===== config.mk =====
export PLATFORM = asap7
export DESIGN_NAME = mix_columns_serial
export DESIGN_NICKNAME = d
export VERILOG_FILES = /design/src/rtl/mix_columns_serial_pkg.sv /design/src/rtl/mix_column_word.sv /design/src/rtl/mix_columns_serial.sv
export SDC_FILE = /design/constraint.sdc
export NUM_CORES = 1
export LEC_CHECK = 0
export BUFFER_PORTS_ARGS = -buffer_cell BUFx2_ASAP7_75t_R
export CAP_MARGIN = 10
export CORE_MARGIN = 1
export CORE_UTILIZATION = 35
export CORNER = TC
export DETAILED_ROUTE_END_ITERATION = 10
export GPL_TIMING_DRIVEN = 0
export HOLD_SLACK_MARGIN = 3.0
export PLACE_DENSITY = 0.67
export SKIP_LAST_GASP = 1
export SYNTH_ARGS = -nofsm -noshare
export SYNTH_HDL_FRONTEND = slang
export SYNTH_HIERARCHICAL = 1
export SYNTH_MINIMUM_KEEP_SIZE = 0
export SYNTH_SLANG_ARGS = --single-unit

===== constraint.sdc =====
# times in ps, capacitances in fF
create_clock -name clock -period 590 [get_ports clock]
set_input_delay 88.5 -clock clock [delete_from_list [all_inputs] [get_ports clock]]
set_output_delay 88.5 -clock clock [all_outputs]
set_load 1 [all_outputs]

===== src/rtl/mix_columns_serial_pkg.sv =====
// rtl/mix_columns_serial_pkg.sv - AES MixColumns types and GF(2^8) helpers
package AESDefinitions;

  typedef enum logic [1:0] {
    IDLE = 2'd0,
    BUSY = 2'd1,
    DONE = 2'd2
  } mix_state_e;

  typedef logic [1:0] col_idx_t;

  function automatic logic [7:0] xtime(input logic [7:0] b);
    return {b[6:0], 1'b0} ^ (b[7] ? 8'h1b : 8'h00);
  endfunction

  // Only the constants used by the forward and inverse matrices are supported.
  function automatic logic [7:0] gf_mul(input logic [7:0] b, input logic [7:0] c);
    logic [7:0] x2, x4, x8;
    x2 = xtime(b);
    x4 = xtime(x2);
    x8 = xtime(x4);
    case (c)
      8'h02:   return x2;
      8'h03:   return x2 ^ b;
      8'h09:   return x8 ^ b;
      8'h0b:   return x8 ^ x2 ^ b;
      8'h0d:   return x8 ^ x4 ^ b;
      8'h0e:   return x8 ^ x4 ^ x2;
      default: return b;
    endcase
  endfunction

endpackage


===== src/rtl/mix_column_word.sv =====
// rtl/mix_column_word.sv - combinational forward/inverse MixColumns on one 32-bit column
module mix_column_word
  import AESDefinitions::*;
(
  input  logic [31:0] in_word,
  input  logic        inverse,
  output logic [31:0] out_word
);

  logic [7:0] a [4];
  logic [7:0] r [4];

  always_comb begin
    for (int i = 0; i < 4; i++) begin
      a[i] = in_word[31-8*i -: 8];
    end
    // Row i is the base row rotated right by i, so a[i+k] pairs with coefficient k.
    for (int i = 0; i < 4; i++) begin
      if (inverse) begin
        r[i] = gf_mul(a[i], 8'h0e) ^ gf_mul(a[(i+1)%4], 8'h0b)
             ^ gf_mul(a[(i+2)%4], 8'h0d) ^ gf_mul(a[(i+3)%4], 8'h09);
      end else begin
        r[i] = gf_mul(a[i], 8'h02) ^ gf_mul(a[(i+1)%4], 8'h03)
             ^ a[(i+2)%4] ^ a[(i+3)%4];
      end
    end
    out_word = {r[0], r[1], r[2], r[3]};
  end

endmodule


===== src/rtl/mix_columns_serial.sv =====
// rtl/mix_columns_serial.sv - column-serial MixColumns/InvMixColumns stage with bypass
module mix_columns_serial
  import AESDefinitions::*;
(
  input  logic         clock,
  input  logic         reset_n,
  input  logic         in_valid,
  output logic         in_ready,
  input  logic [127:0] in_data,
  input  logic         in_inverse,
  input  logic         in_bypass,
  output logic         out_valid,
  input  logic         out_ready,
  output logic [127:0] out_data
);

  mix_state_e   state_q, state_d;
  col_idx_t     col_q, col_d;
  logic [127:0] work_q, work_d;
  logic         mode_q, mode_d;

  logic [6:0]  col_lsb;
  logic [31:0] col_in, col_out;
  logic        accept;

  // Column c sits at bit offset 32*(3-c); for a 2-bit c, 3-c is ~c.
  assign col_lsb = {~col_q, 5'b0};
  assign col_in  = work_q[col_lsb +: 32];

  mix_column_word u_mix_column_word (
    .in_word  (col_in),
    .inverse  (mode_q),
    .out_word (col_out)
  );

  assign in_ready  = (state_q == IDLE) || ((state_q == DONE) && out_ready);
  assign accept    = in_valid && in_ready;
  assign out_valid = (state_q == DONE);
  assign out_data  = work_q;

  always_comb begin
    state_d = state_q;
    col_d   = col_q;
    work_d  = work_q;
    mode_d  = mode_q;
    unique case (state_q)
      BUSY: begin
        work_d[col_lsb +: 32] = col_out;
        col_d = col_q + 2'd1;
        if (col_q == 2'd3) begin
          state_d = DONE;
        end
      end
      DONE: begin
        if (out_ready && !in_valid) begin
          state_d = IDLE;
        end
      end
      default: ;
    endcase
    if (accept) begin
      work_d  = in_data;
      mode_d  = in_inverse;
      col_d   = '0;
      state_d = in_bypass ? DONE : BUSY;
    end
  end

  always_ff @(posedge clock or negedge reset_n) begin
    if (!reset_n) begin
      state_q <= IDLE;
      col_q   <= '0;
      work_q  <= '0;
      mode_q  <= 1'b0;
    end else begin
      state_q <= state_d;
      col_q   <= col_d;
      work_q  <= work_d;
      mode_q  <= mode_d;
    end
  end

endmodule


===== asap7_excerpts/config.mk =====
# From asap7/config.mk (excerpt)
# The design's config.mk overrides what is set with ?=.
export DONT_USE_CELLS          = *x1p*_ASAP7* *xp*_ASAP7*
export DONT_USE_CELLS          += SDF* ICG*
export MIN_ROUTING_LAYER       ?= M2
export MIN_CLK_ROUTING_LAYER   ?= M4
export MAX_ROUTING_LAYER       ?= M7

===== asap7_excerpts/tech.lef =====
# From asap7/lef/asap7_tech_1x_201209.lef (excerpt)
LAYER M2
  TYPE ROUTING ;
  DIRECTION HORIZONTAL ;
  WIDTH 0.018 ;
  PITCH 0.045 0.036 ;
END M2
LAYER M3
  TYPE ROUTING ;
  DIRECTION VERTICAL ;
  PITCH 0.036 ;
  WIDTH 0.018 ;
END M3
LAYER M4
  TYPE ROUTING ;
  DIRECTION HORIZONTAL ;
  PITCH 0.048 ;
  WIDTH 0.024 ;
END M4
LAYER M5
  TYPE ROUTING ;
  DIRECTION VERTICAL ;
  PITCH 0.048 ;
  WIDTH 0.024 ;
END M5
LAYER M6
  TYPE ROUTING ;
  DIRECTION HORIZONTAL ;
  PITCH 0.064 ;
  WIDTH 0.032 ;
END M6
LAYER M7
  TYPE ROUTING ;
  DIRECTION VERTICAL ;
  PITCH 0.064 ;
  WIDTH 0.032 ;
  TYPE ROUTING ;
  DIRECTION VERTICAL ;
END M7
# From asap7/lef/asap7sc7p5t_28_R_1x_220121a.lef (excerpt)
SITE asap7sc7p5t
  CLASS CORE ;
  SIZE 0.054 BY 0.270 ;
END asap7sc7p5t

===== asap7_excerpts/setRC.tcl =====
# From asap7/setRC.tcl (excerpt)
# Resistance in kohm and capacitance in fF, per um of wire. Final timing uses extracted values instead.
set_layer_rc -layer M2 -resistance 4.62311E-02 -capacitance 1.84542E-01
set_layer_rc -layer M3 -resistance 3.63251E-02 -capacitance 1.53955E-01
set_layer_rc -layer M4 -resistance 2.03083E-02 -capacitance 1.89434E-01
set_layer_rc -layer M5 -resistance 1.93005E-02 -capacitance 1.71593E-01
set_layer_rc -layer M6 -resistance 1.18619E-02 -capacitance 1.76146E-01
set_layer_rc -layer M7 -resistance 1.25311E-02 -capacitance 1.47030E-01
set_wire_rc -signal -resistance 3.23151E-02 -capacitance 1.73323E-01
set_wire_rc -clock -resistance 5.13971E-02 -capacitance 1.44549E-01

===== asap7_excerpts/cells.lib =====
/* Parts of the Liberty data used for synthesis and timing (excerpt, values as in the source). It
   holds, for a selection of cell families, the type with the most total area after synthesis of the
   first run. It also covers part of the worst setup path after layout of the first run. Delay
   tables are given for some arcs of that path, cut to the rows and columns near its slews and
   loads. Where several tables fit an arc's edges, the slowest sets its delay; tables that set no
   delay on this path are left out. The other tables are samples, cut to their first index points.
   Units and nominal conditions, the same in each file, are given once. Other cells, attributes and
   tables are omitted. */
/* asap7/lib/NLDM/asap7sc7p5t_AO_RVT_TT_nldm_211120.lib.gz */
library (asap7sc7p5t_AO_RVT_TT_nldm_211120) {
  delay_model : table_lookup;
  capacitive_load_unit (1,ff);
  leakage_power_unit : "1pW";
  time_unit : "1ps";
  voltage_unit : "1V";
  nom_temperature : 25;
  nom_voltage : 0.7;
  operating_conditions (PVT_0P7V_25C) {
    process : 1;
    temperature : 25;
    voltage : 0.7;
  }
  lu_table_template (delay_template_7x7_x1) {
    variable_1 : input_net_transition;
    variable_2 : total_output_net_capacitance;
  }
  cell (AO21x1_ASAP7_75t_R) {
    area : 0.08748;
    leakage_power () {
      value : 121.333;
    }
    pin (Y) {
      direction : output;
      function : "(A1 * A2) + (B)";
      timing () {
        related_pin : "B";
        timing_sense : positive_unate;
        timing_type : combinational;
        when : "(!A1 * A2)";
        cell_fall (delay_template_7x7_x1) {
          index_1 ("10, 20, 40");
          index_2 ("0.72, 1.44");
          values ( \
            "22.0584, 25.1099", \
            "24.6174, 27.6486", \
            "28.9417, 32.0751" \
          );
        }
      }
    }
    pin (A1) {
      direction : input;
      capacitance : 0.556025;
    }
    pin (A2) {
      direction : input;
      capacitance : 0.57002;
    }
    pin (B) {
      direction : input;
      capacitance : 0.570737;
    }
  }
}
/* asap7/lib/NLDM/asap7sc7p5t_INVBUF_RVT_TT_nldm_220122.lib.gz */
library (asap7sc7p5t_INVBUF_RVT_TT_nldm_211120) {
  lu_table_template (delay_template_7x7_x1) {
    variable_1 : input_net_transition;
    variable_2 : total_output_net_capacitance;
  }
  cell (BUFx12f_ASAP7_75t_R) {
    area : 0.26244;
    pin (Y) {
      direction : output;
      function : "A";
      timing () {
        related_pin : "A";
        timing_sense : positive_unate;
        timing_type : combinational;
        cell_rise (delay_template_7x7_x1) {
          index_1 ("10, 20, 40, 80");
          index_2 ("5.76, 11.52, 23.04");
          values ( \
            "16.961, 19.547, 24.0485", \
            "20.194, 22.7676, 27.2723", \
            "25.062, 27.7024, 32.2982", \
            "31.7529, 34.5034, 39.1339" \
          );
        }
      }
    }
    pin (A) {
      direction : input;
      capacitance : 2.34288;
    }
  }
}
/* asap7/lib/NLDM/asap7sc7p5t_OA_RVT_TT_nldm_211120.lib.gz */
library (asap7sc7p5t_OA_RVT_TT_nldm_211120) {
  lu_table_template (delay_template_7x7_x1) {
    variable_1 : input_net_transition;
    variable_2 : total_output_net_capacitance;
  }
  cell (OA211x2_ASAP7_75t_R) {
    area : 0.11664;
    leakage_power () {
      value : 158.446;
    }
    pin (Y) {
      direction : output;
      function : "(A1 * B * C) + (A2 * B * C)";
      timing () {
        related_pin : "B";
        timing_sense : positive_unate;
        timing_type : combinational;
        when : "(A1 * A2 * C)";
        cell_fall (delay_template_7x7_x1) {
          index_1 ("10, 20, 40");
          index_2 ("1.44, 2.88, 5.76");
          values ( \
            "36.8354, 40.8781, 47.2683", \
            "40.1358, 44.159, 50.5925", \
            "47.7278, 51.6978, 58.1822" \
          );
        }
      }
    }
    pin (A1) {
      direction : input;
      capacitance : 0.488092;
    }
    pin (A2) {
      direction : input;
      capacitance : 0.516908;
    }
    pin (B) {
      direction : input;
      capacitance : 0.393812;
    }
    pin (C) {
      direction : input;
      capacitance : 0.404454;
    }
  }
}
/* asap7/lib/NLDM/asap7sc7p5t_SEQ_RVT_TT_nldm_220123.lib */
library (asap7sc7p5t_SEQ_RVT_TT_nldm_220123) {
  lu_table_template (delay_template_7x7) {
    variable_1 : input_net_transition;
    variable_2 : total_output_net_capacitance;
  }
  power_lut_template (passive_power_template_7x1) {
    variable_1 : input_transition_time;
  }
  cell (DFFASRHQNx1_ASAP7_75t_R) {
    area : 0.37908;
    leakage_power () {
      value : 288.555;
    }
    pin (QN) {
      direction : output;
      function : "IQN";
      timing () {
        related_pin : "CLK";
        timing_sense : non_unate;
        timing_type : rising_edge;
        cell_rise (delay_template_7x7) {
          index_1 ("10, 20");
          index_2 ("1.44, 2.88");
          values ( \
            "58.1956, 66.7304", \
            "61.5683, 70.0939" \
          );
        }
      }
    }
    pin (CLK) {
      direction : input;
      capacitance : 0.462899;
      internal_power () {
        when : "(!D * !RESETN * !SETN * !QN)";
        rise_power (passive_power_template_7x1) {
          index_1 ("5, 10, 20");
          values ( \
            "0.267014, 0.264108, 0.259228" \
          );
        }
      }
    }
    pin (D) {
      direction : input;
      capacitance : 0.561679;
    }
    pin (RESETN) {
      direction : input;
      capacitance : 0.73979;
    }
    pin (SETN) {
      direction : input;
      capacitance : 1.07945;
    }
    ff (IQN,IQNN) {
      clear : "!SETN";
      clocked_on : "CLK";
      next_state : "!D";
      preset : "!RESETN";
    }
  }
}
/* asap7/lib/NLDM/asap7sc7p5t_SIMPLE_RVT_TT_nldm_211120.lib.gz */
library (asap7sc7p5t_SIMPLE_RVT_TT_nldm_211120) {
  lu_table_template (delay_template_7x7_x1) {
    variable_1 : input_net_transition;
    variable_2 : total_output_net_capacitance;
  }
  cell (OR5x1_ASAP7_75t_R) {
    area : 0.11664;
    pin (Y) {
      direction : output;
      function : "(A) + (B) + (C) + (D) + (E)";
      timing () {
        related_pin : "E";
        timing_sense : positive_unate;
        timing_type : combinational;
        cell_fall (delay_template_7x7_x1) {
          index_1 ("10, 20, 40");
          index_2 ("0.72, 1.44, 2.88");
          values ( \
            "46.5301, 51.051, 58.3369", \
            "48.4148, 52.9409, 60.2208", \
            "51.6454, 56.1852, 63.4548" \
          );
        }
      }
    }
    pin (A) {
      direction : input;
      capacitance : 0.516661;
    }
    pin (B) {
      direction : input;
      capacitance : 0.469667;
    }
    pin (C) {
      direction : input;
      capacitance : 0.468006;
    }
    pin (D) {
      direction : input;
      capacitance : 0.468636;
    }
    pin (E) {
      direction : input;
      capacitance : 0.505944;
    }
  }
  cell (XNOR2x2_ASAP7_75t_R) {
    area : 0.16038;
    leakage_power () {
      value : 236.537;
    }
    pin (Y) {
      direction : output;
      function : "(A * B) + (!A * !B)";
      timing () {
        related_pin : "B";
        timing_sense : negative_unate;
        timing_type : combinational;
        when : "!A";
        cell_rise (delay_template_7x7_x1) {
          index_1 ("10, 20");
          index_2 ("2.88, 5.76");
          values ( \
            "33.0178, 39.0257", \
            "36.0274, 42.0367" \
          );
        }
      }
    }
    pin (A) {
      direction : input;
      capacitance : 0.972655;
    }
    pin (B) {
      direction : input;
      capacitance : 0.940348;
    }
  }
}

# Word level (Yosys, flattened, before mapping)

Cells that the tools add are included.

Flip-flop bits (word level): 133
Latch bits: 0
RAM bits: 0
Memory bits (read-only): 0
Output and inout bits: 130
Logic and storage cells: 114
Memories: 0

$add $sub $neg: 2
Multipliers: 0
Divide/modulo/power cells: 0
Magnitude comparators: 0
Eq/ne operators: 5
Shifts and indexed selects: 3
Muxes and demuxes: 26
Bitwise gates (word level): 65
Reductions and logical operators: 9

Operators with widths:

| operator                                               | number |
|---|---|
| XOR 8 bit                                              | 64 |
| two-way mux 128 bit                                    | 2 |
| bitwise mux 128 bit                                    | 1 |
| variable shift 32 x 9 -> 128 bit, first input constant | 1 |
| variable part select 128 x 8 -> 32 bit                 | 1 |
| variable part select 32 x 9 -> 128 bit                 | 1 |
| two-way mux 5 bit                                      | 12 |
| two-way mux 8 bit                                      | 4 |
| two-way mux 2 bit                                      | 6 |
| negator 7 -> 9 bit                                     | 1 |
| equality test 2 bit, second input constant             | 2 |
| one-hot mux 2 bit (2 select lines)                     | 1 |
| logical AND 1 bit                                      | 3 |
| inequality test 3 x 1 -> 1 bit, second input constant  | 1 |
| inequality test 3 bit, second input constant           | 1 |
| AND reduction 3 bit                                    | 1 |
| nonzero test 3 bit                                     | 1 |
| adder 2 x 1 -> 2 bit, second input constant            | 1 |
| equality test 2 x 1 -> 1 bit, second input constant    | 1 |
| logical NOT 2 bit                                      | 1 |
| inverter 2 bit                                         | 1 |
| nonzero test 2 bit                                     | 1 |
| logical NOT 1 bit                                      | 1 |
| logical OR 1 bit                                       | 1 |

# Depth between registers and ports, before layout

Gate-level depths: netlist of the first run.

Word-level depth: 18
Depth in mapped cells: 18
Mapped depth without buffers: 14

# By module

The synthesis of the first run kept the hierarchy.

Modules (own cells, without submodules):

| module             | instances | cells each | area an instance (um^2) |
|---|---|---|---|
| mix_columns_serial | 1         | 936        | 120.475 |
| mix_column_word    | 1         | 344        | 50.695 |

# Worst setup path before layout of the first run

Ideal clock, no wire load.

Kind: reg-to-reg
Start point: register col_q[1]
End point: register work_q[51] (netlist: out_data[51])
Data arrival time: 575.6 ps
Setup slack: -9.7 ps
Cell stages (with the launch flop): 19
Period minus slack after synthesis: 599.7 ps
Cells stage by stage: DFFASRHQNx1 -> BUFx2 -> BUFx2 -> BUFx2 -> NOR2x1 -> AO21x1 -> AO21x1 -> BUFx6f -> XNOR2x2 -> XOR2x1 -> XOR2x1 -> XNOR2x1 -> XNOR2x1 -> XNOR2x1 -> AO21x2 -> INVx1 -> OR5x1 -> OA211x2 -> AOI21x1

Longest elaborated chain between the ends: 16

RTL lines:

| element                                  | line                         | text |
|---|---|---|
| from (decl)                              | mix_columns_serial.sv:18     | `col_idx_t col_q, col_d;` |
| from (signal assigned)                   | mix_columns_serial.sv:77     | `col_q <= col_d;` |
| inverter 2 bit *                         | mix_columns_serial.sv:27     | `assign col_lsb = {~col_q, 5'b0};` |
| variable part select 128 x 8 -> 32 bit * | mix_columns_serial.sv:28     | `assign col_in = work_q[col_lsb +: 32];` |
| net col_in[15]                           | mix_columns_serial.sv:23     | `logic [31:0] col_in, col_out;` |
| two-way mux 5 bit *                      | mix_columns_serial_pkg.sv:13 | `return {b[6:0], 1'b0} ^ (b[7] ? 8'h1b : 8'h00);` |
| XOR 8 bit *                              | mix_columns_serial_pkg.sv:13 |  |
| XOR 8 bit (2 in series)                  | -                            |  |
| XOR 8 bit (2 in series)                  | mix_columns_serial_pkg.sv:26 | `8'h0b: return x8 ^ x2 ^ b;` |
| XOR 8 bit                                | mix_column_word.sv:20        | `r[i] = gf_mul(a[i], 8'h0e) ^ gf_mul(a[(i+1)%4], 8'h0b)` |
| XOR 8 bit (2 in series)                  | mix_column_word.sv:21        | `^ gf_mul(a[(i+2)%4], 8'h0d) ^ gf_mul(a[(i+3)%4], 8'h09);` |
| two-way mux 8 bit *                      | mix_column_word.sv:19        | `if (inverse) begin` |
| net col_out[19]                          | mix_columns_serial.sv:23     |  |
| variable part select 32 x 9 -> 128 bit * | mix_columns_serial.sv:48     | `work_d[col_lsb +: 32] = col_out;` |
| bitwise mux 128 bit *                    | mix_columns_serial.sv:48     |  |
| two-way mux 128 bit *                    | mix_columns_serial.sv:46     | `unique case (state_q)` |
| two-way mux 128 bit *                    | mix_columns_serial.sv:61     | `if (accept) begin` |
| to (signal assigned)                     | mix_columns_serial.sv:78     | `work_q <= work_d;` |
| to (decl)                                | mix_columns_serial.sv:19     | `logic [127:0] work_q, work_d;` |

The timed path passes the listed nets; every way through them passes the cells marked *. The select of a mux whose other input is x is not followed.
A chain may end at the register's enable or synchronous reset.

# Final worst setup path of the first run

Start point: register col_q[1]
End point: register work_q[40] (netlist: out_data[40])

RTL lines:

| element                                | line                         | text |
|---|---|---|
| inverter 2 bit                         | mix_columns_serial.sv:27     |  |
| variable part select 128 x 8 -> 32 bit | mix_columns_serial.sv:28     |  |
| net col_in[14]                         | mix_columns_serial.sv:23     |  |
| XOR 8 bit                              | mix_columns_serial_pkg.sv:13 |  |
| two-way mux 5 bit                      | mix_columns_serial_pkg.sv:13 |  |
| XOR 8 bit                              | -                            |  |
| XOR 8 bit (2 in series)                | mix_columns_serial_pkg.sv:28 | `8'h0e: return x8 ^ x4 ^ x2;` |
| XOR 8 bit                              | mix_column_word.sv:20        |  |
| XOR 8 bit (2 in series)                | mix_column_word.sv:21        |  |
| two-way mux 8 bit                      | mix_column_word.sv:19        |  |
| net col_out[8]                         | mix_columns_serial.sv:23     |  |
| variable part select 32 x 9 -> 128 bit | mix_columns_serial.sv:48     |  |
| bitwise mux 128 bit                    | mix_columns_serial.sv:48     |  |
| two-way mux 128 bit                    | mix_columns_serial.sv:46     |  |
| two-way mux 128 bit                    | mix_columns_serial.sv:61     |  |

The timed path passes the listed nets, and every way through them passes these cells. The select of a mux whose other input is x is not followed.

# Cells and area after synthesis of the first run, for the excerpt's cell types

Instances and area:

| cell type                     | number | area of all instances (um^2) |
|---|---|---|
| DFFASRHQNx1                   | 133    | 50.418 |
| XNOR2x2                       | 211    | 33.840 |
| AO21x1                        | 140    | 12.247 |
| OA211x2                       | 76     | 8.865 |
| OR5x1                         | 15     | 1.750 |
| types not in the excerpt (23) | 705    | 64.050 |
| all cells                     | 1280   | 171.169 |

# Worst setup path after layout of the first run, arc by arc

Loads are pin plus wire capacitance. Wire resistance can move a delay away from a plain table lookup.

Kind: reg-to-reg
Launch clock arrival: 79.0 ps

Arc by arc:

| cell type   | pins      | edge in and out | wire delay to the input (ps) | input transition (ps) | fanout | output load (fF) | cell delay (ps) |
|---|---|---|---|---|---|---|---|
| DFFASRHQNx1 | CLK to QN | rise to rise    | 0.0                          | 12.9                  | 2      | 2.13             | 63.2 |
| BUFx6f      | A to Y    | rise to rise    | 0.2                          | 33.1                  | 7      | 9.33             | 27.3 |
| BUFx12f     | A to Y    | rise to rise    | 1.9                          | 20.6                  | 5      | 8.76             | 21.4 |
| BUFx12f     | A to Y    | rise to rise    | 0.6                          | 12.4                  | 10     | 15.82            | 18.7 |
| NOR2x1      | A to Y    | rise to fall    | 10.5                         | 37.2                  | 1      | 0.66             | 17.2 |
| AO21x1      | B to Y    | fall to fall    | 0.1                          | 16.3                  | 1      | 1.15             | 25.4 |
| AO21x1      | A2 to Y   | fall to fall    | 0.2                          | 12.8                  | 1      | 0.68             | 21.0 |
| BUFx3       | A to Y    | fall to fall    | 0.1                          | 9.9                   | 6      | 8.80             | 25.7 |
| XNOR2x2     | A to Y    | fall to rise    | 4.2                          | 29.9                  | 3      | 3.39             | 39.1 |
| XNOR2x2     | A to Y    | rise to fall    | 0.2                          | 21.4                  | 1      | 1.05             | 37.9 |
| XNOR2x2     | B to Y    | fall to rise    | 0.1                          | 10.5                  | 3      | 3.85             | 35.0 |
| XNOR2x2     | A to Y    | rise to fall    | 0.3                          | 23.4                  | 1      | 0.74             | 37.6 |
| AO21x1      | A2 to Y   | fall to fall    | 0.1                          | 9.5                   | 1      | 1.07             | 21.6 |
| XNOR2x2     | A to Y    | fall to rise    | 0.1                          | 12.6                  | 3      | 5.99             | 40.3 |
| INVx1       | A to Y    | rise to fall    | 1.2                          | 33.0                  | 2      | 1.31             | 15.5 |
| OR5x1       | E to Y    | fall to fall    | 0.1                          | 16.9                  | 1      | 0.73             | 47.9 |
| OA211x2     | B to Y    | fall to fall    | 0.1                          | 16.3                  | 1      | 1.25             | 38.3 |
| AOI21x1     | B to Y    | fall to rise    | 0.1                          | 14.6                  | 1      | 0.72             | 13.2 |

Data arrival time: 645.0 ps
Required time: 647.7 ps
Setup slack: 2.6 ps

==> impl_table.tex, run 1 <==
\begin{tabular}{lr}
\hline
Metric & Value \\
\hline
\multicolumn{2}{l}{\textbf{Placement}} \\
\quad Weighted congestion reported at the end of routability-driven placement & around 0.65 \\
\quad HPWL Detailed & 4890 um \\
\quad Worst-case setup slack after placement & -62.3 ps \\
\quad Port-buffer cells & 263 \\
\multicolumn{2}{l}{\textbf{Routing}} \\
\quad Post-route antenna net violation count & 0 \\
\quad DRT Pass-1 Iters & 4 \\
\quad Violation count after the first detailed-route iteration & roughly 400 \\
\quad Vias & approximately 15,000 \\
\quad Total wire length after detailed routing & slightly above 6000 um \\
\quad Routed len/inst & 3.26 um \\
\quad Count of unresolved DRC violations after routing & 0 \\
\quad Per-cell via count in the routed design & 7.95 \\
\multicolumn{2}{l}{\textbf{Setup path}} \\
\quad Worst R2R Path Depth & 17 \\
\quad Worst r2r dst & out\_data[40] \\
\quad Startpoint kind of the worst setup timing path & flop \\
\quad Library cell appearing most often on the critical path & XNOR2x2\_ASAP7\_75t\_R \\
\quad Worst Setup Path Type & reg2reg \\
\quad Worst stage delay on the critical path & between 60 and 70 ps \\
\quad Required time of the critical path & roughly 650 ps \\
\quad Setup slack, reg-to-reg & approximately 2.6 ps \\
\quad CP Data Arrival Time & roughly 650 ps \\
\quad Critical-path maximum fanout & 10 \\
\quad Critical Path Sink Type & flop \\
\quad Library cell contributing the largest single delay on the critical path & DFFASRHQNx1\_ASAP7\_75t\_R \\
\quad Reg-to-reg startpoint & col\_q[1] \\
\quad Series of cell instances along the critical path & BUFx6f -> BUFx12f -> BUFx12f -> NOR2x1 -> AO21x1 -> AO21x1 -> BUFx3 -> XNOR2x2 -> XNOR2x2 -> XNOR2x2 -> XNOR2x2 -> AO21x1 -> XNOR2x2 -> INVx1 -> OR5x1 -> OA211x2 -> AOI21x1 \\
\multicolumn{2}{l}{\textbf{Layout}} \\
\quad Number of inserted diodes & 0 \\
\quad Number of nets in the layout & 1,867 \\
\quad Number of inserted filler cells in the final layout & around 2,400 \\
\quad Share of final-layout standard cells stronger than drive strength 1 & a little under half \\
\quad Final core area utilization & 44.3\% \\
\quad Relative area change from synthesis to final layout & 25.0\% \\
\multicolumn{2}{l}{\textbf{Clocking}} \\
\quad Maximum root-to-sink buffer count & 2 \\
\quad Root buf cell & BUFx8\_ASAP7\_75t\_R \\
\quad Clock latency on the worst-skew pair & $\sim$82 ps \\
\quad TritonCTS clock tree & done \\
\quad \# hold bufs at CTS & 0 \\
\quad CTS buffer count & 17 \\
\quad CTS H-tree depth & 4 \\
\quad CTS clock-pin slew for the worst setup and hold paths & approximately 13 ps \\
\quad Sinks on Clock Net & 133 \\
\multicolumn{2}{l}{\textbf{Die}} \\
\quad Initial cell density of the core & a little over a third \\
\quad Placement row count & 81 \\
\quad Top-Level Pins & between 200 and 300 \\
\quad Die W & 24.1 um \\
\quad Die Ht & 24.1 um \\
\quad Area of the die & a little under 600 sq um \\
\quad CORE AREA & slightly below 500 sq um \\
\multicolumn{2}{l}{\textbf{GRT}} \\
\quad Largest net degree at the start of global routing & 49 \\
\quad Wire length of the first global-routing pass & about 8600 um \\
\quad Gr usage total & between 10\% and 20\% \\
\quad Number of global-route vias before repair & 13,200 \\
\quad Total global routing overflow & 0 \\
\multicolumn{2}{l}{\textbf{Timing}} \\
\quad Setup-failing EPs final & 0 \\
\quad Final TNS setup & 0 ps \\
\quad Final Critical Period & $\sim$600 ps \\
\quad Max Clock Skew & between 8 and 9 ps \\
\quad Final Hold Fails & 0 \\
\quad Unrepaired setup endpoints after global routing & yes \\
\quad Highest Clock Rate & $\sim$1.7 GHz \\
\quad Final-report max-slew violation count & 0 \\
\quad Worst slew margin & a little under half \\
\quad Actual transition at the worst max-transition pin & approximately 170 ps \\
\quad Worst setup margin & about 2.6 ps \\
\quad Portion of the clock cycle consumed by the worst path in the final layout & approximately 100\% \\
\quad Worst hold slack & between 15 and 20 ps \\
\multicolumn{2}{l}{\textbf{Yosys}} \\
\quad Syn. warnings & 33 \\
\quad Total of flip-flops plus latches after synthesis & about 130 \\
\quad Post-Syn Area per Cell & about 0.13 sq um \\
\quad Fraction of the yosys area taken by sequential cells & 29.5\% \\
\quad Summed instance area of the synthesized netlist & 171 sq um \\
\quad Cells after synthesis & $\sim$1,300 \\
\quad Most area-consuming cells after synthesis & DFFASRHQNx1\_ASAP7\_75t\_R, XNOR2x2\_ASAP7\_75t\_R, AO21x1\_ASAP7\_75t\_R, OA211x2\_ASAP7\_75t\_R, INVx1\_ASAP7\_75t\_R \\
\quad Biggest area consumer among synthesized cells & DFFASRHQNx1\_ASAP7\_75t\_R \\
\quad Count of unique library cells instantiated by Yosys & 28 \\
\quad Share of the synthesized area in the top cell type & 29.5\% \\
\multicolumn{2}{l}{\textbf{Run status}} \\
\quad Run status & completed \\
\multicolumn{2}{l}{\textbf{Min path}} \\
\quad Tightest Hold Check Type & in2async \\
\multicolumn{2}{l}{\textbf{Job}} \\
\quad Number of max-capacitance violations reported & 0 \\
\hline
\end{tabular}
synthesized netlist by cell type:
cell                     count
DFFASRHQNx1_ASAP7_75t_R    133
AOI21x1_ASAP7_75t_R         45
XOR2x2_ASAP7_75t_R          28
XNOR2x2_ASAP7_75t_R        211
OA211x2_ASAP7_75t_R         76
AO21x1_ASAP7_75t_R         140
AO32x1_ASAP7_75t_R          55
AND4x1_ASAP7_75t_R          33
BUFx4f_ASAP7_75t_R           3
BUFx3_ASAP7_75t_R            7
AO21x2_ASAP7_75t_R           3
OA21x2_ASAP7_75t_R          34
NOR2x1_ASAP7_75t_R          38
OAI21x1_ASAP7_75t_R          1
BUFx6f_ASAP7_75t_R           8
XNOR2x1_ASAP7_75t_R         31
OR5x1_ASAP7_75t_R           15
XOR2x1_ASAP7_75t_R           2
NAND2x1_ASAP7_75t_R         64
AND3x2_ASAP7_75t_R           1
AND2x4_ASAP7_75t_R           1
BUFx2_ASAP7_75t_R           94
AND2x2_ASAP7_75t_R          26
AND3x1_ASAP7_75t_R           2
OR4x1_ASAP7_75t_R           15
AO221x1_ASAP7_75t_R         33
INVx1_ASAP7_75t_R          180
TIEHIx1_ASAP7_75t_R          1
worst max-delay path: cells and delay by family, from the launching register on:
kind | cells | cell delay (ps)
DFF | 1 | 63
xor gates and xnor gates | 5 | 190
buffers and inverters | 5 | 109
and+or+nand+nor | 2 | 65
AOI/OAI and AO/OA | 5 | 120
repair_timing:
item / 4_1_cts / 5_1_grt
setup endpoints to repair: 59 / 17
pin swaps: 8 / 9
setup buffers: 16 / 20
gates resized for setup: 41 / 19
cloned: 0 / 1
state kept, by name, indices dropped and copies added (netlist names):
signal and count:
out_data 128, col_q 2, state_q 2, mode_q 1
cells in the final DEF (no fill, tap or decap), types with 2 or more instances in the layout:
cell,synthesis,routed
INVx5_ASAP7_75t_R,0,3
NAND2x1_ASAP7_75t_R,64,64
BUFx24_ASAP7_75t_R,0,2
BUFx8_ASAP7_75t_R,0,4
XOR2x2_ASAP7_75t_R,28,28
INVx1_ASAP7_75t_R,180,180
AND2x2_ASAP7_75t_R,26,26
BUFx12f_ASAP7_75t_R,0,4
TIEHIx1_ASAP7_75t_R,1,133
BUFx4f_ASAP7_75t_R,3,6
AND3x1_ASAP7_75t_R,2,2
DFFASRHQNx1_ASAP7_75t_R,133,133
BUFx16f_ASAP7_75t_R,0,16
BUFx10_ASAP7_75t_R,0,2
NOR2x1_ASAP7_75t_R,38,37
AO32x1_ASAP7_75t_R,55,55
BUFx3_ASAP7_75t_R,7,52
AO21x1_ASAP7_75t_R,140,131
AND4x1_ASAP7_75t_R,33,33
XNOR2x2_ASAP7_75t_R,211,211
OR4x1_ASAP7_75t_R,15,15
OA211x2_ASAP7_75t_R,76,76
OR5x1_ASAP7_75t_R,15,15
BUFx6f_ASAP7_75t_R,8,17
OA21x2_ASAP7_75t_R,34,34
AOI21x1_ASAP7_75t_R,45,45
INVx3_ASAP7_75t_R,0,4
XNOR2x1_ASAP7_75t_R,31,31
AO21x2_ASAP7_75t_R,3,12
XOR2x1_ASAP7_75t_R,2,2
BUFx2_ASAP7_75t_R,94,333
AO221x1_ASAP7_75t_R,33,33
logic make-up (layout without fill, tap and decap cells):
family / count (synthesis) / in the layout / share of synthesized area (%)
and+or+nand+nor: 195 / 195 / 10.7
DFF: 133 / 133 / 29.5
buffers and inverters: 292 / 626 / 9.85
other: 1 / 133 / 0.0256
xor gates and xnor gates: 272 / 272 / 25.8
AOI/OAI and AO/OA: 387 / 387 / 24.2
how the worst max path moves through the flow:
stage	start	endpoint	cells past startpoint	slack, ps
final	col_q[1]	out_data[40]	17	3
after global routing	col_q[1]	out_data[52]	17	-2
after CTS	col_q[1]	out_data[51]	17	0.1
after detailed placement	col_q[1]	out_data[51]	17	-62
after global placement	col_q[1]	out_data[52]	16	-61
after floorplan	col_q[1]	out_data[62]	16	2
final cells by class:
cell class | instances | area, sq um | area share, %
multi-input cells | 854 | 104 | 48.6
flip-flops and latches | 133 | 50.4 | 23.6
repair buffers | 302 | 23.4 | 11.0
plain buffers | 112 | 10.5 | 4.92
inverters | 180 | 7.87 | 3.68
clock buffers | 23 | 6.31 | 2.95
tie cells | 133 | 5.82 | 2.72
well taps | 162 | 4.72 | 2.21
clock inverters | 9 | 0.802 | 0.375
routing by layer:
| metal | track usage (%) | routed length (um) | vias up |
|---|---|---|---|
| M7 | 0 | 0 | - |
| M6 | 0 | 3 | 0 |
| M5 | 2.76 | 204 | 4 |
| M4 | 6.21 | 1090 | 173 |
| M3 | 24.0 | 2860 | 1706 |
| M2 | 28.2 | 2060 | 8220 |
| M1 | - | - | 5066 |
per-stage QoR:
step,area [sq um],std cells
finish,214,1908
global route,214,1908
CTS,211,1887
detailed placement,202,1839
global placement,201,1837
floorplan,177,1412
Power of run 1 is left out: the tool's default activity adds up to more than one toggle a clock period on the data nets, which glitch-free logic cannot reach.
==> run 2, diff against run 1 <==
- RECOVER_POWER: unset -> 50
==> impl_table.tex, run 2 (same netlist as run 1, synthesis figures left out) <==
\begin{tabular}{lr}
\hline
Metric & Value \\
\hline
\multicolumn{2}{l}{\textbf{Timing}} \\
\quad Final Hold Fails & 0 \\
\quad Setup-failing EPs final & 0 \\
\quad Worst slew margin & around 16\% \\
\quad Actual transition at the worst max-transition pin & $\sim$270 ps \\
\quad Final TNS setup & 0 ps \\
\quad Worst hold slack & roughly 27 ps \\
\quad Final Critical Period & approximately 590 ps \\
\quad Final-report max-slew violation count & 0 \\
\quad Highest Clock Rate & approximately 1.7 GHz \\
\quad Portion of the clock cycle consumed by the worst path in the final layout & between 90\% and 100\% \\
\quad Unrepaired setup endpoints after global routing & yes \\
\quad Max Clock Skew & a little under 8 ps \\
\multicolumn{2}{l}{\textbf{Layout}} \\
\quad Number of flip-flops under the largest register name & between 100 and 150 \\
\quad Number of inserted diodes & 0 \\
\quad Multi-input gate area in the final layout & 104 sq um \\
\quad Relative area change from synthesis to final layout & 24.5\% \\
\quad Number of inserted filler cells in the final layout & between 2,000 and 2,500 \\
\quad Cell area after layout & around 210 sq um \\
\quad Most used cells in the layout excluding fill and tap cells & BUFx2\_ASAP7\_75t\_R, XNOR2x2\_ASAP7\_75t\_R, INVx1\_ASAP7\_75t\_R, DFFASRHQNx1\_ASAP7\_75t\_R, TIEHIx1\_ASAP7\_75t\_R \\
\quad Share of final-layout standard cells stronger than drive strength 1 & a little under half \\
\quad Area of all sequential standard cells & between 50 and 60 sq um \\
\quad Commonest non-fill, non-tap cell in the layout & BUFx2\_ASAP7\_75t\_R \\
\quad Number of nets in the layout & 1,867 \\
\multicolumn{2}{l}{\textbf{Run status}} \\
\quad Run status & completed \\
\multicolumn{2}{l}{\textbf{Routing}} \\
\quad Post-route antenna net violation count & 0 \\
\quad Vias & about 15,000 \\
\quad Routed len/inst & $\sim$3.3 um \\
\quad Count of unresolved DRC violations after routing & 0 \\
\quad Per-cell via count in the routed design & 7.94 \\
\quad Violation count after the first detailed-route iteration & 420 \\
\quad DRT Pass-1 Iters & 4 \\
\quad Total wire length after detailed routing & between 6000 and 7000 um \\
\multicolumn{2}{l}{\textbf{Clocking}} \\
\quad CTS H-tree depth & 4 \\
\quad Sinks on Clock Net & 133 \\
\quad CTS buffer count & 17 \\
\quad CTS clock-pin slew for the worst setup and hold paths & 13 ps \\
\quad Root buf cell & BUFx8\_ASAP7\_75t\_R \\
\quad TritonCTS clock tree & done \\
\quad Maximum root-to-sink buffer count & 2 \\
\quad Clock latency on the worst-skew pair & about 80 ps \\
\multicolumn{2}{l}{\textbf{Die}} \\
\quad Top-Level Pins & between 200 and 300 \\
\quad Initial cell density of the core & a little over a third \\
\quad Die Ht & 24.1 um \\
\quad Placement row count & between 80 and 90 \\
\quad Area of the die & 581 sq um \\
\quad CORE AREA & 483 sq um \\
\quad Die W & roughly 24 um \\
\multicolumn{2}{l}{\textbf{GRT}} \\
\quad Wire length of the first global-routing pass & around 8600 um \\
\quad Largest net degree at the start of global routing & 49 \\
\quad Gr usage total & between 10 and 15\% \\
\quad Number of global-route vias before repair & 13,200 \\
\quad Total global routing overflow & 0 \\
\multicolumn{2}{l}{\textbf{Setup path}} \\
\quad Setup slack, reg-to-reg & approximately 4 ps \\
\quad CP Data Arrival Time & $\sim$640 ps \\
\quad Critical-path maximum fanout & 10 \\
\quad Critical Path Sink Type & flop \\
\quad Required time of the critical path & between 600 and 700 ps \\
\quad Startpoint kind of the worst setup timing path & flop \\
\quad Worst Setup Path Type & reg2reg \\
\multicolumn{2}{l}{\textbf{Placement}} \\
\quad Port-buffer cells & 263 \\
\quad HPWL Detailed & 4890 um \\
\quad Placed Instance Area & about 200 sq um \\
\quad Weighted congestion reported at the end of routability-driven placement & around 0.65 \\
\multicolumn{2}{l}{\textbf{Job}} \\
\quad Number of max-capacitance violations reported & 0 \\
\multicolumn{2}{l}{\textbf{Min path}} \\
\quad Tightest Hold Check Type & in2reg \\
\hline
\end{tabular}
## run 2: cell count changes in the layout (fill, tap and decap cells not counted)
| cell | before | now |
|---|---|---|
| BUFx24_ASAP7_75t_R | 2 | 0 |
| BUFx2_ASAP7_75t_R | 333 | 336 |
| BUFx4_ASAP7_75t_R | 1 | 0 |
## run 2: final cells by class
type | count | area share [%]
multi-input combinational | 854 | 48.8
buffer | 112 | 4.94
clock inverter | 9 | 0.376
tap | 162 | 2.22
timing repair buffer | 302 | 10.6
sequential | 133 | 23.6
clock buffer | 23 | 2.96
tie | 133 | 2.73
inverter | 180 | 3.69
## run 2: path summary, 6_finish.rpt
kind | start | end | cells after the start
max reg2reg | col_q[1] | out_data[51] | 17
max in group asynchronous | reset_n | out_data[78] | 3
max | col_q[1] | out_data[51] | 17
min reg2reg | out_data[105] | out_data[105] | 1
min | in_data[41] | out_data[41] | 3
min in group asynchronous | reset_n | out_data[115] | 1
## run 2: routing by layer
layer / vias up / routed length [um] / GRT usage [%]
M1: 5066 / - / -
M2: 8236 / 2070 / 28.2
M3: 1678 / 2860 / 24.0
M4: 173 / 1080 / 6.21
M5: 5 / 202 / 2.76
M6: 0 / 2 / 0
M7: - / 0 / 0
## run 2: critical path, cell delays in order, from the launching register on
cell                     delay [ps]
DFFASRHQNx1_ASAP7_75t_R          63
BUFx6f_ASAP7_75t_R               27
BUFx3_ASAP7_75t_R                37
NAND2x1_ASAP7_75t_R              13
OA211x2_ASAP7_75t_R              36
AO21x1_ASAP7_75t_R               27
BUFx6f_ASAP7_75t_R               24
XNOR2x2_ASAP7_75t_R              37
XNOR2x2_ASAP7_75t_R              43
XNOR2x2_ASAP7_75t_R              33
XNOR2x1_ASAP7_75t_R              24
XNOR2x1_ASAP7_75t_R              26
XNOR2x1_ASAP7_75t_R              24
AO21x2_ASAP7_75t_R               29
INVx1_ASAP7_75t_R                13
OR5x1_ASAP7_75t_R                48
OA211x2_ASAP7_75t_R              39
AOI21x1_ASAP7_75t_R              13
## run 2: stage by stage
| stage | worst slack [ps] | utilization [%] | std cells |
|---|---|---|---|
| 2_1_floorplan | 2.18 | - | 1412 |
| 6_report | 4.04 | 44.1 | 1908 |
| 3_5_place_dp | -62.3 | 41.8 | 1839 |
| 3_3_place_gp | -60.7 | 41.6 | 1837 |
| 4_1_cts | 0.106 | 43.8 | 1887 |
| 5_1_grt | -2.38 | 44.1 | 1908 |
## run 2: what timing repair did
item / in CTS / in global routing
hold endpoints to repair: 0 / 0
setup endpoints to repair: 59 / 17
setup buffers: 16 / 20
resized for setup: 41 / 19
hold buffers: 0 / 0
gates cloned: 0 / 1
pin swaps: 8 / 9
Power of run 2 is left out for the same reason.
